### config.mk
export PLATFORM = asap7
export DESIGN_NAME = is_uart_tx
export DESIGN_NICKNAME = d
export VERILOG_FILES = /design/src/rtl/is_uart_tx.sv
export SDC_FILE = /design/constraint.sdc
export NUM_CORES = 1
export LEC_CHECK = 0
export ABC_AREA = 1
export BUFFER_PORTS_ARGS = -buffer_cell BUFx2_ASAP7_75t_R
export CAP_MARGIN = 40
export CORE_UTILIZATION = 35
export CORNER = BC
export CTS_CLUSTER_SIZE = 40
export DETAILED_ROUTE_END_ITERATION = 10
export PLACE_DENSITY = 0.64
export SYNTH_ARGS = -nofsm -noshare
export SYNTH_HDL_FRONTEND = slang
export SYNTH_SLANG_ARGS = --single-unit
### constraint.sdc
# times in ps, capacitances in fF
create_clock -name clk_i -period 350 [get_ports clk_i]
set_clock_uncertainty 15 [all_clocks]
set_input_delay 70 -clock clk_i [delete_from_list [all_inputs] [get_ports clk_i]]
set_output_delay 70 -clock clk_i [all_outputs]
set_load 1 [all_outputs]
### src/rtl/is_uart_tx.sv
`default_nettype none
// ============================================================================
//  Module   : is_uart_tx
//  Brief    : UART transmitter, valid/ready word in, start/data/parity/stop out
//  Revision : 1.0 - initial release
// ============================================================================
module is_uart_tx #(
    parameter int CLK_FREQ_HZ = 100_000_000,
    parameter int BAUD        = 115200,
    parameter int DATA_W      = 8,
    parameter int PARITY_EN   = 0,
    parameter int PARITY_ODD  = 0,
    parameter int STOP_BITS   = 1
) (
    input  logic              clk_i,
    input  logic              rst_i,
    input  logic [DATA_W-1:0] tx_data_i,
    input  logic              tx_valid_i,
    output logic              tx_ready_o,
    output logic              tx_o,
    output logic              tx_busy_o,
    output logic              tx_done_o
);

    localparam int c_clks_per_bit = CLK_FREQ_HZ / BAUD;
    localparam int c_tmr_w        = (c_clks_per_bit > 2) ? $clog2(c_clks_per_bit) : 1;
    localparam int c_idx_w        = (DATA_W > 2) ? $clog2(DATA_W) : 1;

    localparam logic [c_tmr_w-1:0] c_last_tick = c_tmr_w'(c_clks_per_bit - 1);
    localparam logic [c_idx_w-1:0] c_last_idx  = c_idx_w'(DATA_W - 1);
    localparam logic               c_par_odd   = (PARITY_ODD != 0);

    generate
        if (c_clks_per_bit < 2) begin : g_err_clks_per_bit
            $error("is_uart_tx: CLK_FREQ_HZ / BAUD must be at least 2");
        end
        if (STOP_BITS != 1 && STOP_BITS != 2) begin : g_err_stop_bits
            $error("is_uart_tx: STOP_BITS must be 1 or 2");
        end
        if (DATA_W < 5 || DATA_W > 9) begin : g_err_data_w
            $error("is_uart_tx: DATA_W must be in 5..9");
        end
    endgenerate

    typedef enum logic [2:0] {
        S_IDLE   = 3'd0,
        S_START  = 3'd1,
        S_DATA   = 3'd2,
        S_PARITY = 3'd3,
        S_STOP   = 3'd4
    } state_t;

    state_t              r_state;
    logic [c_tmr_w-1:0]  r_timer;
    logic [c_idx_w-1:0]  r_idx;
    logic                r_stop_idx;
    logic [DATA_W-1:0]   r_shift;
    logic                r_parity;
    logic                r_tx;
    logic                r_ready;
    logic                r_done;
    logic                w_bit_end;

    assign w_bit_end = (r_timer == c_last_tick);

    always_ff @(posedge clk_i) begin
        if (rst_i) begin
            r_state    <= S_IDLE;
            r_timer    <= '0;
            r_idx      <= '0;
            r_stop_idx <= 1'b0;
            r_shift    <= '0;
            r_parity   <= 1'b0;
            r_tx       <= 1'b1;
            r_ready    <= 1'b1;
            r_done     <= 1'b0;
        end else begin
            r_done <= 1'b0;
            case (r_state)
                S_IDLE: begin
                    r_tx    <= 1'b1;
                    r_ready <= 1'b1;
                    if (tx_valid_i && r_ready) begin
                        r_shift    <= tx_data_i;
                        r_parity   <= (^tx_data_i) ^ c_par_odd;
                        r_timer    <= '0;
                        r_idx      <= '0;
                        r_stop_idx <= 1'b0;
                        r_tx       <= 1'b0;
                        r_ready    <= 1'b0;
                        r_state    <= S_START;
                    end
                end
                default: begin
                    if (w_bit_end) begin
                        r_timer <= '0;
                        case (r_state)
                            S_START: begin
                                r_tx    <= r_shift[0];
                                r_shift <= r_shift >> 1;
                                r_state <= S_DATA;
                            end
                            S_DATA: begin
                                if (r_idx == c_last_idx) begin
                                    if (PARITY_EN != 0) begin
                                        r_tx    <= r_parity;
                                        r_state <= S_PARITY;
                                    end else begin
                                        r_tx    <= 1'b1;
                                        r_state <= S_STOP;
                                    end
                                end else begin
                                    // shift register always holds the next bit in position 0
                                    r_idx   <= r_idx + c_idx_w'(1);
                                    r_tx    <= r_shift[0];
                                    r_shift <= r_shift >> 1;
                                end
                            end
                            S_PARITY: begin
                                r_tx    <= 1'b1;
                                r_state <= S_STOP;
                            end
                            S_STOP: begin
                                if (STOP_BITS == 2 && !r_stop_idx) begin
                                    r_stop_idx <= 1'b1;
                                end else begin
                                    r_state <= S_IDLE;
                                    r_ready <= 1'b1;
                                    r_done  <= 1'b1;
                                end
                            end
                            default: begin
                                r_state <= S_IDLE;
                                r_tx    <= 1'b1;
                                r_ready <= 1'b1;
                            end
                        endcase
                    end else begin
                        r_timer <= r_timer + c_tmr_w'(1);
                    end
                end
            endcase
        end
    end

    assign tx_o       = r_tx;
    assign tx_ready_o = r_ready;
    assign tx_busy_o  = ~r_ready;
    assign tx_done_o  = r_done;

endmodule
`default_nettype wire
# After elaboration in Yosys (flattened, before gate mapping)
# Cells that the tools add are included.
[op_classes] n_addsub=2 n_eq_ne=12 n_mux=27 bitwise_logic=2 reduce_logical=12
[ops] op="two-way mux 8 bit" n=4
[ops] op="two-way mux 10 bit" n=3
[ops] op="two-way mux 3 bit" n=9
[ops] op="case mux 8 bit (2 select lines)" n=1
[ops] op="adder 10 x 1 -> 10 bit (second input constant)" n=1
[ops] op="equality test 10 bit (second input constant)" n=1
[ops] op="case mux 3 bit (3 select lines)" n=1
[ops] op="two-way mux 1 bit" n=8
[ops] op="AND reduction 4 bit" n=2
[ops] op="equality test 3 x 2 -> 1 bit (second input constant)" n=2
[ops] op="equality test 3 bit (second input constant)" n=2
[ops] op="!= test 3 bit (second input constant)" n=2
[ops] op="OR reduction 3 bit" n=2
[ops] op="!= test 2 x 1 -> 1 bit (second input constant)" n=2
[ops] op="!= test 2 bit (second input constant)" n=2
[ops] op="AND reduction 2 bit" n=2
[ops] op="nonzero test 2 bit" n=2
[ops] op="adder 3 x 1 -> 3 bit (second input constant)" n=1
[ops] op="equality test 3 x 1 -> 1 bit (second input constant)" n=1
[ops] op="zero test 3 bit" n=1
[ops] op="case mux 1 bit (3 select lines)" n=1
[ops] op="AND reduction 3 bit" n=1
[ops] op="nonzero test 3 bit" n=1
[ops] op="inverter 1 bit" n=2
[ops] op="logical AND 1 bit" n=1
[totals] regBits=27 inputBits=11 output_inout_bits=4 word_cells=62

# Logic depth before layout (Yosys ltp)
# Gate-level depths: netlist of run 1.
[logic_depth] word_depth=5 mapped_depth=8 ltp_nobuf=8

# Worst setup path after synthesis of run 1
# No wires, ideal clock.
[synth_path] path_kind="register to register" from="register r_state[2]" to="register r_shift[4]" setup_ps=15.4 arrival_ps=178.4 required_ps=319.6 slack_ps=141.2 stages_incl_launch_ff=9 n_path_buf=1 period_less_slack_ps=208.8 cell_sequence="DFFHQNx1 > NAND2x2 > NOR2x2 > INVx5 > OAI21x1 > NAND3x2 > BUFx6f > OAI21x1 > NOR2x2"
[synth_via] elab_chain_cells=4 elab_cells_between_ends=11 classes_between="eq/ne: 4; mux: 3; reduce/logical: 4"
[synth_rtl] item="start, declared" line_no="53" rtl="state_t r_state;"
[synth_rtl] item="start signal, assigned" line_no="68" rtl="r_state <= S_IDLE;"
[synth_rtl] item="start signal, assigned" line_no="91" rtl="r_state <= S_START;"
[synth_rtl] item="start signal, assigned" line_no="101" rtl="r_state <= S_DATA;"
[synth_rtl] item="equality test 3 x 2 -> 1 bit or equality test 3 x 1 -> 1 bit (tied branches)" line_no="97" rtl="case (r_state)"
[synth_rtl] item="case mux 8 bit (2 select lines)" line_no="97"
[synth_rtl] item="two-way mux 8 bit" line_no="95" rtl="if (w_bit_end) begin"
[synth_rtl] item="two-way mux 8 bit" line_no="79" rtl="case (r_state)"
[synth_rtl] item="end signal, assigned" line_no="84" rtl="r_shift <= tx_data_i;"
[synth_rtl] item="end signal, assigned" line_no="100" rtl="r_shift <= r_shift >> 1;"
[synth_rtl] item="end signal, assigned" line_no="116" rtl="r_shift <= r_shift >> 1;"
[synth_rtl] item="end, declared" line_no="57" rtl="logic [DATA_W-1:0] r_shift;"
# Parallel ways exist; a longest one is shown, timed or not. The select of a mux whose other input is x is not followed.
# A chain may end at the register's enable or synchronous reset.

# Final worst setup path of run 1
[layout_path] from="register r_state[2]" to="register r_shift[6]"
# The elaborated chain is that of the path after synthesis.

==> impl_metrics.prom, run 1 <==
# TYPE chip_impl_metric gauge
chip_impl_info{name="tritoncts",value="built"} 1
chip_impl_metric{name="netlist.area_leader.share",unit="%"} 31.40
chip_impl_metric{name="total_inserted_antenna_cells",unit=""} 0
chip_impl_metric{name="dr.pass1.iters",unit=""} 3
chip_impl_metric{name="vias",unit=""} 1529
chip_impl_metric{name="number_of_cells_after_detailed_placement",unit=""} 274
chip_impl_metric{name="clock_latency_of_the_later_clocked_register_in_the_worst_skew_pair",unit="ps"} 39
chip_impl_metric{name="drive_gt1_share",unit="%"} 24.07
chip_impl_info{name="post-synth-top-area-cell",value="DFFHQNx1"} 1
chip_impl_info{name="netlist_top_cells_count",value="NOR2x1, DFFHQNx1, INVx1"} 1
chip_impl_metric{name="async_reset_ff_share",unit="%"} 0
chip_impl_metric{name="final.min_clock_period",unit="ps"} 256.1
chip_impl_metric{name="ys_warn_count",unit=""} 1
chip_impl_metric{name="fp.dieH",unit="microns"} 10.46
chip_impl_metric{name="cts.repair.resized",unit=""} 0
chip_impl_metric{name="final-max-slew-violation-count",unit=""} 0
chip_impl_info{name="cells_along_the_critical_path",value="NAND2x2 -> NOR2x2 -> INVx5 -> OAI21x1 -> NAND3x2 -> OAI21x1 -> NOR2x2"} 1
chip_impl_metric{name="grt_util_all_layers",unit="%"} 4.448
chip_impl_metric{name="routabilityCongestion",unit=""} 0.5615
chip_impl_info{name="synthMostInstantiatedCell",value="NOR2x1"} 1
chip_impl_metric{name="cts_hold_repair.buffers",unit=""} 0
chip_impl_metric{name="cts.reportedPaths.clkPinSlew",unit="ps"} 34
chip_impl_metric{name="cts.htree.levels",unit=""} 1
chip_impl_metric{name="synth.cell_area",unit="sq um"} 25.08
chip_impl_metric{name="first_global_vias",unit=""} 1460
chip_impl_metric{name="die_area",unit="sq um"} 109.5
chip_impl_metric{name="yosys_register_bits",unit=""} 27
chip_impl_info{name="crit_type",value="flip-flop to flip-flop"} 1
chip_impl_metric{name="grt-ovfl-total",unit=""} 0
chip_impl_info{name="dominantRegCellSynth",value="DFFHQNx1"} 1
chip_impl_metric{name="hold-worst-slack",unit="ps"} 22.86
chip_impl_metric{name="floorplan_die_width",unit="microns"} 10.46
chip_impl_metric{name="cellPowerDensity",unit="nW/um^2"} 22610
chip_impl_metric{name="fin_area",unit="sq um"} 27.75
chip_impl_metric{name="cts.sinks",unit=""} 27
chip_impl_metric{name="syn_inst",unit=""} 205
chip_impl_metric{name="postPlaceCellArea",unit="sq um"} 27.29
chip_impl_metric{name="irDropWorstVdd",unit="uV"} 4483
chip_impl_metric{name="tightest_slew_margin_relative_to_the_limit",unit="%"} 64.01
chip_impl_info{name="hold_path.class",value="flip-flop to flip-flop"} 1
chip_impl_metric{name="fin_nets",unit=""} 228
chip_impl_metric{name="tightestPinTransition",unit="ps"} 115.2
chip_impl_metric{name="synthesis.area_per_instance",unit="sq um"} 0.1223
chip_impl_metric{name="io_buffers",unit=""} 14
chip_impl_metric{name="grt_pass1_wl",unit="microns"} 653
chip_impl_metric{name="detail-route-antenna-nets",unit=""} 0
chip_impl_metric{name="starting_density",unit="%"} 35.57
chip_impl_info{name="worst_path_slowest_cell",value="DFFHQNx1"} 1
chip_impl_metric{name="core",unit="sq um"} 70.51
chip_impl_metric{name="area_delta_synth_final",unit="%"} 10.64
chip_impl_metric{name="non_filler_instance_count_after_layout",unit=""} 278
chip_impl_metric{name="rows",unit=""} 31
chip_impl_metric{name="maxCapViolations",unit=""} 0
chip_impl_metric{name="fmaxAchievable",unit="GHz"} 3.905
chip_impl_metric{name="grt_start_max_net_pins",unit=""} 24
chip_impl_metric{name="postSynthNetCount",unit=""} 216
chip_impl_metric{name="synth_cell_type_count",unit=""} 29
chip_impl_metric{name="routed_wirelength",unit="microns"} 375
chip_impl_info{name="result_of_the_run",value="complete, no violations"} 1
chip_impl_metric{name="critical_path_peak_fanout",unit=""} 23
chip_impl_metric{name="timing.final.hold_violations",unit=""} 0
chip_impl_metric{name="cts-buffers-inserted",unit=""} 3
chip_impl_metric{name="remaining_drc_errors",unit=""} 0
chip_impl_metric{name="final-setup-viol-count",unit=""} 0
chip_impl_metric{name="static-leakage-power",unit="nW"} 15.57
chip_impl_metric{name="detailedPlacementHpwl",unit="microns"} 286.6
chip_impl_metric{name="drt-wirelength-per-cell",unit="microns"} 1.349
chip_impl_info{name="synth.area.top_cells",value="DFFHQNx1, NOR2x1, NAND2x1"} 1
chip_impl_metric{name="synth_sequential_area_ratio",unit="%"} 31.40
chip_impl_metric{name="ctsLongestPathBuffers",unit=""} 2
chip_impl_metric{name="cts_setup_buffers",unit=""} 0
chip_impl_info{name="critical_path.endpoint_type",value="flip-flop"} 1
chip_impl_metric{name="cp_data_arrival_time",unit="ps"} 271
chip_impl_info{name="grt_setup_unrepaired",value="false"} 1
chip_impl_metric{name="drt_first_iter_violations",unit=""} 29
chip_impl_metric{name="io_pins",unit=""} 15
chip_impl_metric{name="cp_data_required_time",unit="ps"} 365
chip_impl_metric{name="critPathMaxStageDelay",unit="ps"} 55
chip_impl_metric{name="fin_crit_sh",unit="%"} 73.16
chip_impl_metric{name="viasPerCell",unit=""} 5.500
chip_impl_info{name="cts_root_buffer",value="BUFx2"} 1
chip_impl_metric{name="setup_tns",unit="ps"} 0
chip_impl_info{name="worstSetupStartpointType",value="flip-flop"} 1
-- metrics by stage --
step	utilization, %	setup WS, ps	power (mW)
floorplan	-	141.2	0.5438
global placement	38.71	95.55	0.5650
detailed placement	38.71	92.67	0.5663
CTS	39.35	91.42	0.6321
global route	39.35	79.07	0.6524
finish	39.35	93.93	0.6274
-- metal layers --
metal	GRT usage [%]	vias to the layer above	routed length [microns]	part of all wire, %
M1	-	674	-	-
M5	0.6501	0	4	1.1
M6	0	0	0	0
M7	0	-	0	0
M2	10.94	813	177	47
M3	8.237	38	167	45
M4	1.837	4	25	6.7
-- cells by family (layout without fill, tap and decap cells) --
group | count (synthesis) | after routing | share of synthesized area [%]
buffers and inverters | 34 | 45 | 7.500
flip-flops | 27 | 27 | 31.40
AO/OA/AOI/OAI | 49 | 49 | 21.74
XOR/XNOR | 1 | 1 | 0.6395
AND/OR/NAND/NOR | 94 | 94 | 38.72
-- final timing paths --
| kind | slack, ps | cells past startpoint | start | endpoint |
|---|---|---|---|---|
| max reg2reg | 94 | 7 | r_state[2] | r_shift[6] |
| min reg2reg | 23 | 1 | r_idx[2] | r_idx[2] |
| max | 94 | 7 | r_state[2] | r_shift[6] |
| min | 23 | 1 | r_idx[2] | r_idx[2] |
-- worst max-delay path, delay by kind of cell, from the launching register on --
kind | cells | cell delay (ps)
simple gates | 4 | 104
flops | 1 | 55
compound gates | 2 | 47
buf+inv | 1 | 22
-- cell usage in the layout, fill, tap and decap left out, drive strengths merged --
cell type  netlist  layout
AND2            14      14
AND3             4       4
AND4             1       1
AO21            12      12
AOI21           13      13
AOI211           2       2
BUF              7      18
DFFHQN          27      27
INV             27      27
NAND2           24      24
NAND3            9       9
NOR2            35      35
NOR3             2       2
OA21             4       4
OA211            1       1
OA22             1       1
OAI21           16      16
OR2              3       3
OR3              1       1
OR4              1       1
XNOR2            1       1
-- flip-flops by register name, summed over array words and instances (netlist names) --
| name | cells |
|---|---|
| tx_done_o | 1 |
| r_idx | 3 |
| tx_o | 1 |
| r_shift | 8 |
| r_timer | 10 |
| r_state | 3 |
| tx_ready_o | 1 |
-- power breakdown --
group	internal [mW]	switching (mW)
logic	0.146	0.228
clock network	0.0314	0.0369
registers	0.161	0.0235
-- cell type report --
| class | count | area (sq um) |
|---|---|---|
| inverters | 27 | 1.268 |
| clock buffers | 4 | 0.4520 |
| repair buffers | 14 | 1.021 |
| well taps | 62 | 1.808 |
| multi-input cells | 144 | 15.32 |
| flip-flops and latches | 27 | 7.873 |
| fillers | 377 | 42.76 |
No activity file was read; power rests on OpenSTA's default activity.
==> inputs of run 2 (changes only) <==
PLACE_DENSITY = 0.66   (was 0.64)
clock period = 215 ps   (was 350 ps; I/O delays follow)
==> run 2 against run 1 <==
  * Fmax up 24%
  * Combinational power grew 77%
  * Sequential power is 58% higher
  * Die area did not move
  * Final area rose by 5.7%
  * Global-route usage is 0.092 points higher
  * Clock power increased by 110%
  * Via count increased by 5.0%
  * First-iteration DRC count is 31% lower
==> impl_metrics.prom, run 2 (synthesized netlist as in run 1, its figures left out) <==
# TYPE chip_impl_metric gauge
chip_impl_metric{name="clock_latency_of_the_later_clocked_register_in_the_worst_skew_pair",unit="ps"} 40
chip_impl_metric{name="grt-ovfl-total",unit=""} 0
chip_impl_metric{name="cts_hold_repair.buffers",unit=""} 0
chip_impl_info{name="largest_register",value="r_timer"} 1
chip_impl_metric{name="starting_density",unit="%"} 35.57
chip_impl_metric{name="cts.htree.levels",unit=""} 1
chip_impl_info{name="crit_type",value="flip-flop to flip-flop"} 1
chip_impl_metric{name="timing.final.hold_violations",unit=""} 0
chip_impl_metric{name="area_delta_synth_final",unit="%"} 16.98
chip_impl_metric{name="reg2reg_depth",unit=""} 7
chip_impl_metric{name="static-leakage-power",unit="nW"} 17.47
chip_impl_info{name="tritoncts",value="built"} 1
chip_impl_metric{name="drive_gt1_share",unit="%"} 28.57
chip_impl_metric{name="tightest_slew_margin_relative_to_the_limit",unit="%"} 78.84
chip_impl_metric{name="wl_m2",unit="microns"} 185
chip_impl_info{name="largest_registers",value="r_timer x10, r_shift x8"} 1
chip_impl_metric{name="cts-buffers-inserted",unit=""} 3
chip_impl_metric{name="cp_data_required_time",unit="ps"} 240
chip_impl_info{name="hold_path.class",value="input port to flip-flop"} 1
chip_impl_metric{name="detailedPlacementHpwl",unit="microns"} 296.4
chip_impl_metric{name="total_inserted_antenna_cells",unit=""} 0
chip_impl_metric{name="grt_pass1_wl",unit="microns"} 658
chip_impl_metric{name="drt-wirelength-per-cell",unit="microns"} 1.358
chip_impl_metric{name="maxCapViolations",unit=""} 0
chip_impl_metric{name="routabilityCongestion",unit=""} 0.5711
chip_impl_metric{name="setup_tns",unit="ps"} 0
chip_impl_metric{name="remaining_drc_errors",unit=""} 0
chip_impl_info{name="whs_endpoint",value="r_shift[1]"} 1
chip_impl_metric{name="first_global_vias",unit=""} 1495
chip_impl_metric{name="cp_data_arrival_time",unit="ps"} 232
chip_impl_metric{name="io_buffers",unit=""} 14
chip_impl_metric{name="fin_nets",unit=""} 243
chip_impl_metric{name="setup_ws_pre_cts",unit="ps"} 6.533
chip_impl_metric{name="core",unit="sq um"} 70.51
chip_impl_metric{name="finalWorstSetupSlack",unit="ps"} 8.449
chip_impl_metric{name="final-max-slew-violation-count",unit=""} 0
chip_impl_metric{name="final-setup-viol-count",unit=""} 0
chip_impl_metric{name="irDropWorstVdd",unit="uV"} 6145
chip_impl_metric{name="fmaxAchievable",unit="GHz"} 4.841
chip_impl_info{name="result_of_the_run",value="complete, no violations"} 1
chip_impl_metric{name="drt_first_iter_violations",unit=""} 20
chip_impl_metric{name="die_area",unit="sq um"} 109.5
chip_impl_metric{name="viasPerCell",unit=""} 5.481
chip_impl_info{name="critical_path.startpoint",value="r_state[0]"} 1
chip_impl_metric{name="largest_register_ff_count",unit=""} 10
chip_impl_info{name="grt_setup_unrepaired",value="true"} 1
chip_impl_info{name="commonest_non_fill_non_tap_cell_in_the_layout",value="NOR2x1"} 1
chip_impl_metric{name="routed-wl-m4",unit="microns"} 21
chip_impl_metric{name="final.min_clock_period",unit="ps"} 206.6
chip_impl_metric{name="cts_setup_buffers",unit=""} 0
chip_impl_metric{name="floorplan_die_width",unit="microns"} 10.46
chip_impl_metric{name="detail-route-antenna-nets",unit=""} 0
chip_impl_info{name="worstSetupStartpointType",value="flip-flop"} 1
chip_impl_info{name="cts_root_buffer",value="BUFx2"} 1
chip_impl_metric{name="reg2reg_setup_slack",unit="ps"} 8
chip_impl_info{name="critical_path.endpoint_type",value="flip-flop"} 1
chip_impl_metric{name="critical_path_peak_fanout",unit=""} 7
chip_impl_metric{name="rows",unit=""} 31
chip_impl_metric{name="ctsLongestPathBuffers",unit=""} 2
chip_impl_metric{name="tightestPinTransition",unit="ps"} 67.71
chip_impl_metric{name="cts.sinks",unit=""} 27
chip_impl_metric{name="routed-wl-m3",unit="microns"} 178
chip_impl_info{name="crit-reg2reg-launch",value="r_state[0]"} 1
chip_impl_metric{name="cts.repair.resized",unit=""} 0
chip_impl_metric{name="grt_util_all_layers",unit="%"} 4.540
chip_impl_metric{name="fin_crit_sh",unit="%"} 96.07
chip_impl_metric{name="worst_hold_path.num_cells",unit=""} 4
chip_impl_metric{name="dr.pass1.iters",unit=""} 2
chip_impl_metric{name="cellPowerDensity",unit="nW/um^2"} 37540
chip_impl_info{name="r2r-end",value="r_shift[0]"} 1
chip_impl_metric{name="vias",unit=""} 1606
chip_impl_metric{name="cts.reportedPaths.clkPinSlew",unit="ps"} 37
chip_impl_info{name="hp-start",value="tx_data_i[1]"} 1
chip_impl_metric{name="io_pins",unit=""} 15
chip_impl_metric{name="n_fill_cell",unit=""} 378
chip_impl_metric{name="routed_wirelength",unit="microns"} 398
chip_impl_info{name="layout_common_cells",value="NOR2x1, DFFHQNx1, INVx1, NAND2x1, BUFx2"} 1
chip_impl_metric{name="grt_start_max_net_pins",unit=""} 22
chip_impl_metric{name="fp.dieH",unit="microns"} 10.46
run 2: worst max path at each step:
stage,end,slack (ps),depth (start not counted)
2_1_floorplan,r_shift[4],6,8
3_3_place_gp,r_shift[3],9,7
3_5_place_dp,r_shift[3],7,7
4_1_cts,r_shift[6],5,7
5_1_grt,r_shift[3],-1,7
6_report,r_shift[0],8,7
run 2: layout make-up:
class	count	area [sq um]	share of cell area, %
multi-input cells	145	15.48	52.78
flip-flops and latches	27	7.873	26.84
repair buffers	28	2.245	7.654
well taps	62	1.808	6.163
inverters	27	1.268	4.324
clock buffers	4	0.6561	2.237
run 2: critical path, stage by stage (launching register included):
cell,delay (ps)
DFFHQNx1,52
NAND2x2,15
NOR2x2,16
INVx5,8
OAI21x1,26
NAND3x1,44
AND2x2,21
NOR2x1,8
run 2: metrics by stage:
stage	hold WS [ps]	power [mW]	instances	utilization, %	cell area (sq um)
after floorplan	20.15	0.8853	205	-	25.08
after global placement	20.93	0.9509	288	40.45	28.52
after detailed placement	21.59	0.9532	288	40.45	28.52
after CTS	12.46	1.095	292	41.38	29.17
after global routing	12.19	1.143	293	41.60	29.34
final	13.58	1.101	293	41.60	29.34
run 2: routing by layer:
| layer | global-route usage, % | part of all wire [%] |
|---|---|---|
| M7 | 0 | 0 |
| M6 | 0 | 0 |
| M5 | 1.300 | 3.0 |
| M4 | 1.286 | 5.3 |
| M3 | 8.378 | 45 |
| M2 | 11.20 | 46 |
run 2: power by group:
| group | internal [mW] | switching [mW] |
|---|---|---|
| Combinational | 0.268 | 0.396 |
| Clock | 0.0815 | 0.0639 |
| Sequential | 0.263 | 0.0296 |
==> inputs of run 3 (changes only) <==
BUFFER_PORTS_ARGS = -buffer_cell BUFx3_ASAP7_75t_R   (was -buffer_cell BUFx2_ASAP7_75t_R)
CORE_UTILIZATION = 45   (was 35)
PLACE_DENSITY = 0.78   (was 0.66)
==> run 3 against run 2 <==
  * Register-to-register slack about the same
  * Cell count decreased by 2.7%
  * Sequential share of layout area up 0.43 points
  * Wire length decreased by 3.5%
  * Sequential power about the same
  * Sequential cell count did not move
  * Clock-buffer cell count unchanged
  * Clock power shrank 43%
  * Largest cell class unchanged
  * Fmax fell by 0.60%
  * Largest power group unchanged
==> impl_metrics.prom, run 3 (synthesized netlist as in run 1, its figures left out) <==
# TYPE chip_impl_metric gauge
chip_impl_info{name="result_of_the_run",value="complete, no violations"} 1
chip_impl_metric{name="detailedPlacementHpwl",unit="microns"} 307.9
chip_impl_metric{name="cts_setup_buffers",unit=""} 0
chip_impl_metric{name="starting_density",unit="%"} 46.50
chip_impl_metric{name="fmaxAchievable",unit="GHz"} 4.812
chip_impl_metric{name="cts.sinks",unit=""} 27
chip_impl_metric{name="fin_crit_sh",unit="%"} 96.65
chip_impl_metric{name="cts-buffers-inserted",unit=""} 3
chip_impl_metric{name="grt_util_all_layers",unit="%"} 5.902
chip_impl_metric{name="drt_first_iter_violations",unit=""} 35
chip_impl_metric{name="largest_register_ff_count",unit=""} 10
chip_impl_info{name="tritoncts",value="built"} 1
chip_impl_metric{name="die_area",unit="sq um"} 89.59
chip_impl_metric{name="cts.htree.levels",unit=""} 1
chip_impl_metric{name="power_frac_clock",unit="%"} 8.0
chip_impl_metric{name="grt_start_max_net_pins",unit=""} 18
chip_impl_metric{name="ctsLongestPathBuffers",unit=""} 2
chip_impl_metric{name="net-switching-power",unit="mW"} 0.4772
chip_impl_metric{name="cts.reportedPaths.clkPinSlew",unit="ps"} 35
chip_impl_metric{name="fin_area",unit="sq um"} 28.87
chip_impl_metric{name="core",unit="sq um"} 53.93
chip_impl_metric{name="clock_latency_of_the_later_clocked_register_in_the_worst_skew_pair",unit="ps"} 39
chip_impl_metric{name="critical_path_peak_fanout",unit=""} 5
chip_impl_metric{name="routed_wirelength",unit="microns"} 384
chip_impl_metric{name="fin_nets",unit=""} 243
chip_impl_info{name="hold_path.class",value="input port to flip-flop"} 1
chip_impl_metric{name="cp_data_arrival_time",unit="ps"} 222
chip_impl_info{name="cts_root_buffer",value="BUFx2"} 1
chip_impl_metric{name="drt-wirelength-per-cell",unit="microns"} 1.347
chip_impl_metric{name="rows",unit=""} 27
chip_impl_info{name="critical_path.endpoint_type",value="flip-flop"} 1
chip_impl_metric{name="area_delta_synth_final",unit="%"} 15.11
chip_impl_metric{name="cp_data_required_time",unit="ps"} 229
chip_impl_metric{name="remaining_drc_errors",unit=""} 0
chip_impl_metric{name="postPlaceCellArea",unit="sq um"} 28.58
chip_impl_metric{name="vias",unit=""} 1614
chip_impl_metric{name="floorplan_die_width",unit="microns"} 9.465
chip_impl_info{name="crit_type",value="flip-flop to flip-flop"} 1
chip_impl_metric{name="irDropWorstVdd",unit="uV"} 6828
chip_impl_metric{name="fp.dieH",unit="microns"} 9.465
chip_impl_metric{name="cts_hold_repair.buffers",unit=""} 0
chip_impl_metric{name="dr.pass1.iters",unit=""} 4
chip_impl_metric{name="combPwrFrac",unit="%"} 63.7
chip_impl_metric{name="setup_tns",unit="ps"} 0
chip_impl_metric{name="final-max-slew-violation-count",unit=""} 0
chip_impl_metric{name="viasPerCell",unit=""} 5.663
chip_impl_metric{name="routabilityCongestion",unit=""} 0.5266
chip_impl_info{name="layout_common_cells",value="NOR2x1, BUFx3, DFFHQNx1, INVx1, NAND2x1"} 1
chip_impl_info{name="worstSetupStartpointType",value="flip-flop"} 1
chip_impl_metric{name="maxCapViolations",unit=""} 0
chip_impl_metric{name="io_pins",unit=""} 15
chip_impl_metric{name="switching_share",unit="%"} 46.15
chip_impl_metric{name="total_inserted_antenna_cells",unit=""} 0
chip_impl_info{name="commonest_non_fill_non_tap_cell_in_the_layout",value="NOR2x1"} 1
chip_impl_info{name="largest_registers",value="r_timer x10, r_shift x8"} 1
chip_impl_metric{name="detail-route-antenna-nets",unit=""} 0
chip_impl_metric{name="grt-ovfl-total",unit=""} 0
chip_impl_metric{name="drive_gt1_share",unit="%"} 29.00
chip_impl_metric{name="timing.final.hold_violations",unit=""} 0
chip_impl_metric{name="final.min_clock_period",unit="ps"} 207.8
chip_impl_metric{name="first_global_vias",unit=""} 1610
chip_impl_metric{name="n_fill_cell",unit=""} 289
chip_impl_info{name="largest_register",value="r_timer"} 1
chip_impl_info{name="grt_setup_unrepaired",value="false"} 1
chip_impl_metric{name="p_int",unit="mW"} 0.5569
chip_impl_metric{name="cellPowerDensity",unit="nW/um^2"} 35820
chip_impl_metric{name="io_buffers",unit=""} 14
chip_impl_metric{name="grt_pass1_wl",unit="microns"} 688
chip_impl_metric{name="cts.repair.resized",unit=""} 0
chip_impl_metric{name="tightestPinTransition",unit="ps"} 59.26
chip_impl_metric{name="final-setup-viol-count",unit=""} 0
chip_impl_metric{name="static-leakage-power",unit="nW"} 17.45
chip_impl_metric{name="tightest_slew_margin_relative_to_the_limit",unit="%"} 81.48
chip_impl_metric{name="seq_power_share",unit="%"} 28.3
==> run 3: changes by cell type in the layout (fill, tap and decap cells not counted) <==
cell,before,now
BUFx2,17,4
BUFx24,1,0
BUFx3,14,29
NAND3x1,9,8
==> run 3: final timing paths <==
check | startpoint | to | slack (ps) | depth (start not counted)
max | r_timer[8] | r_state[2] | 7 | 8
min | tx_data_i[1] | r_shift[1] | 14 | 4
max reg2reg | r_timer[8] | r_state[2] | 7 | 8
min reg2reg | r_idx[2] | r_idx[2] | 23 | 1
==> run 3: area by class of cell <==
| type | count | area [sq um] | area share (%) |
|---|---|---|---|
| clock buffer | 4 | 0.2916 | 1.010 |
| inverter | 27 | 1.268 | 4.394 |
| multi-input combinational | 144 | 15.32 | 53.08 |
| sequential | 27 | 7.873 | 27.27 |
| tap | 54 | 1.575 | 5.455 |
| timing repair buffer | 29 | 2.537 | 8.788 |
==> run 3: power groups by stage <==
stage / clock [mW] / sequential (mW) / combinational [mW]
after floorplan: 0 / 0.306 / 0.579
after global placement: 0 / 0.301 / 0.658
after detailed placement: 0 / 0.301 / 0.660
after CTS: 0.0846 / 0.293 / 0.662
after global routing: 0.0881 / 0.296 / 0.689
final: 0.0831 / 0.293 / 0.658
==> run 3: metal layers <==
layer  up-vias  global-route usage (%)  routed length, microns
M6           0                       0                       0
M1         704                       -                       -
M7           -                       0                       0
M4           6                   1.619                      29
M3          68                   11.80                     183
M2         836                   13.72                     166
M5           0                   1.402                       5
==> run 3: through the flow <==
| stage | util, % | setup slack, ps | hold WS, ps | total power [mW] | instances |
|---|---|---|---|---|---|
| floorplan | - | 6.233 | 20.15 | 0.8853 | 205 |
| global route | 53.53 | 1.535 | 14.26 | 1.073 | 285 |
| global placement | 52.99 | 11.90 | 21.15 | 0.9587 | 281 |
| finish | 53.53 | 7.205 | 14.16 | 1.034 | 285 |
| detailed placement | 52.99 | 11.89 | 21.52 | 0.9605 | 281 |
| CTS | 53.53 | 8.987 | 14.01 | 1.040 | 285 |
==> run 3: critical path, stage by stage, from the launching register on <==
cell and delay (ps):
DFFHQNx1 43, INVx1 14, NAND2x1 11, OR2x2 20, OAI21x1 26, BUFx3 22
NAND3x1 14, AND2x2 22, NOR2x1 8
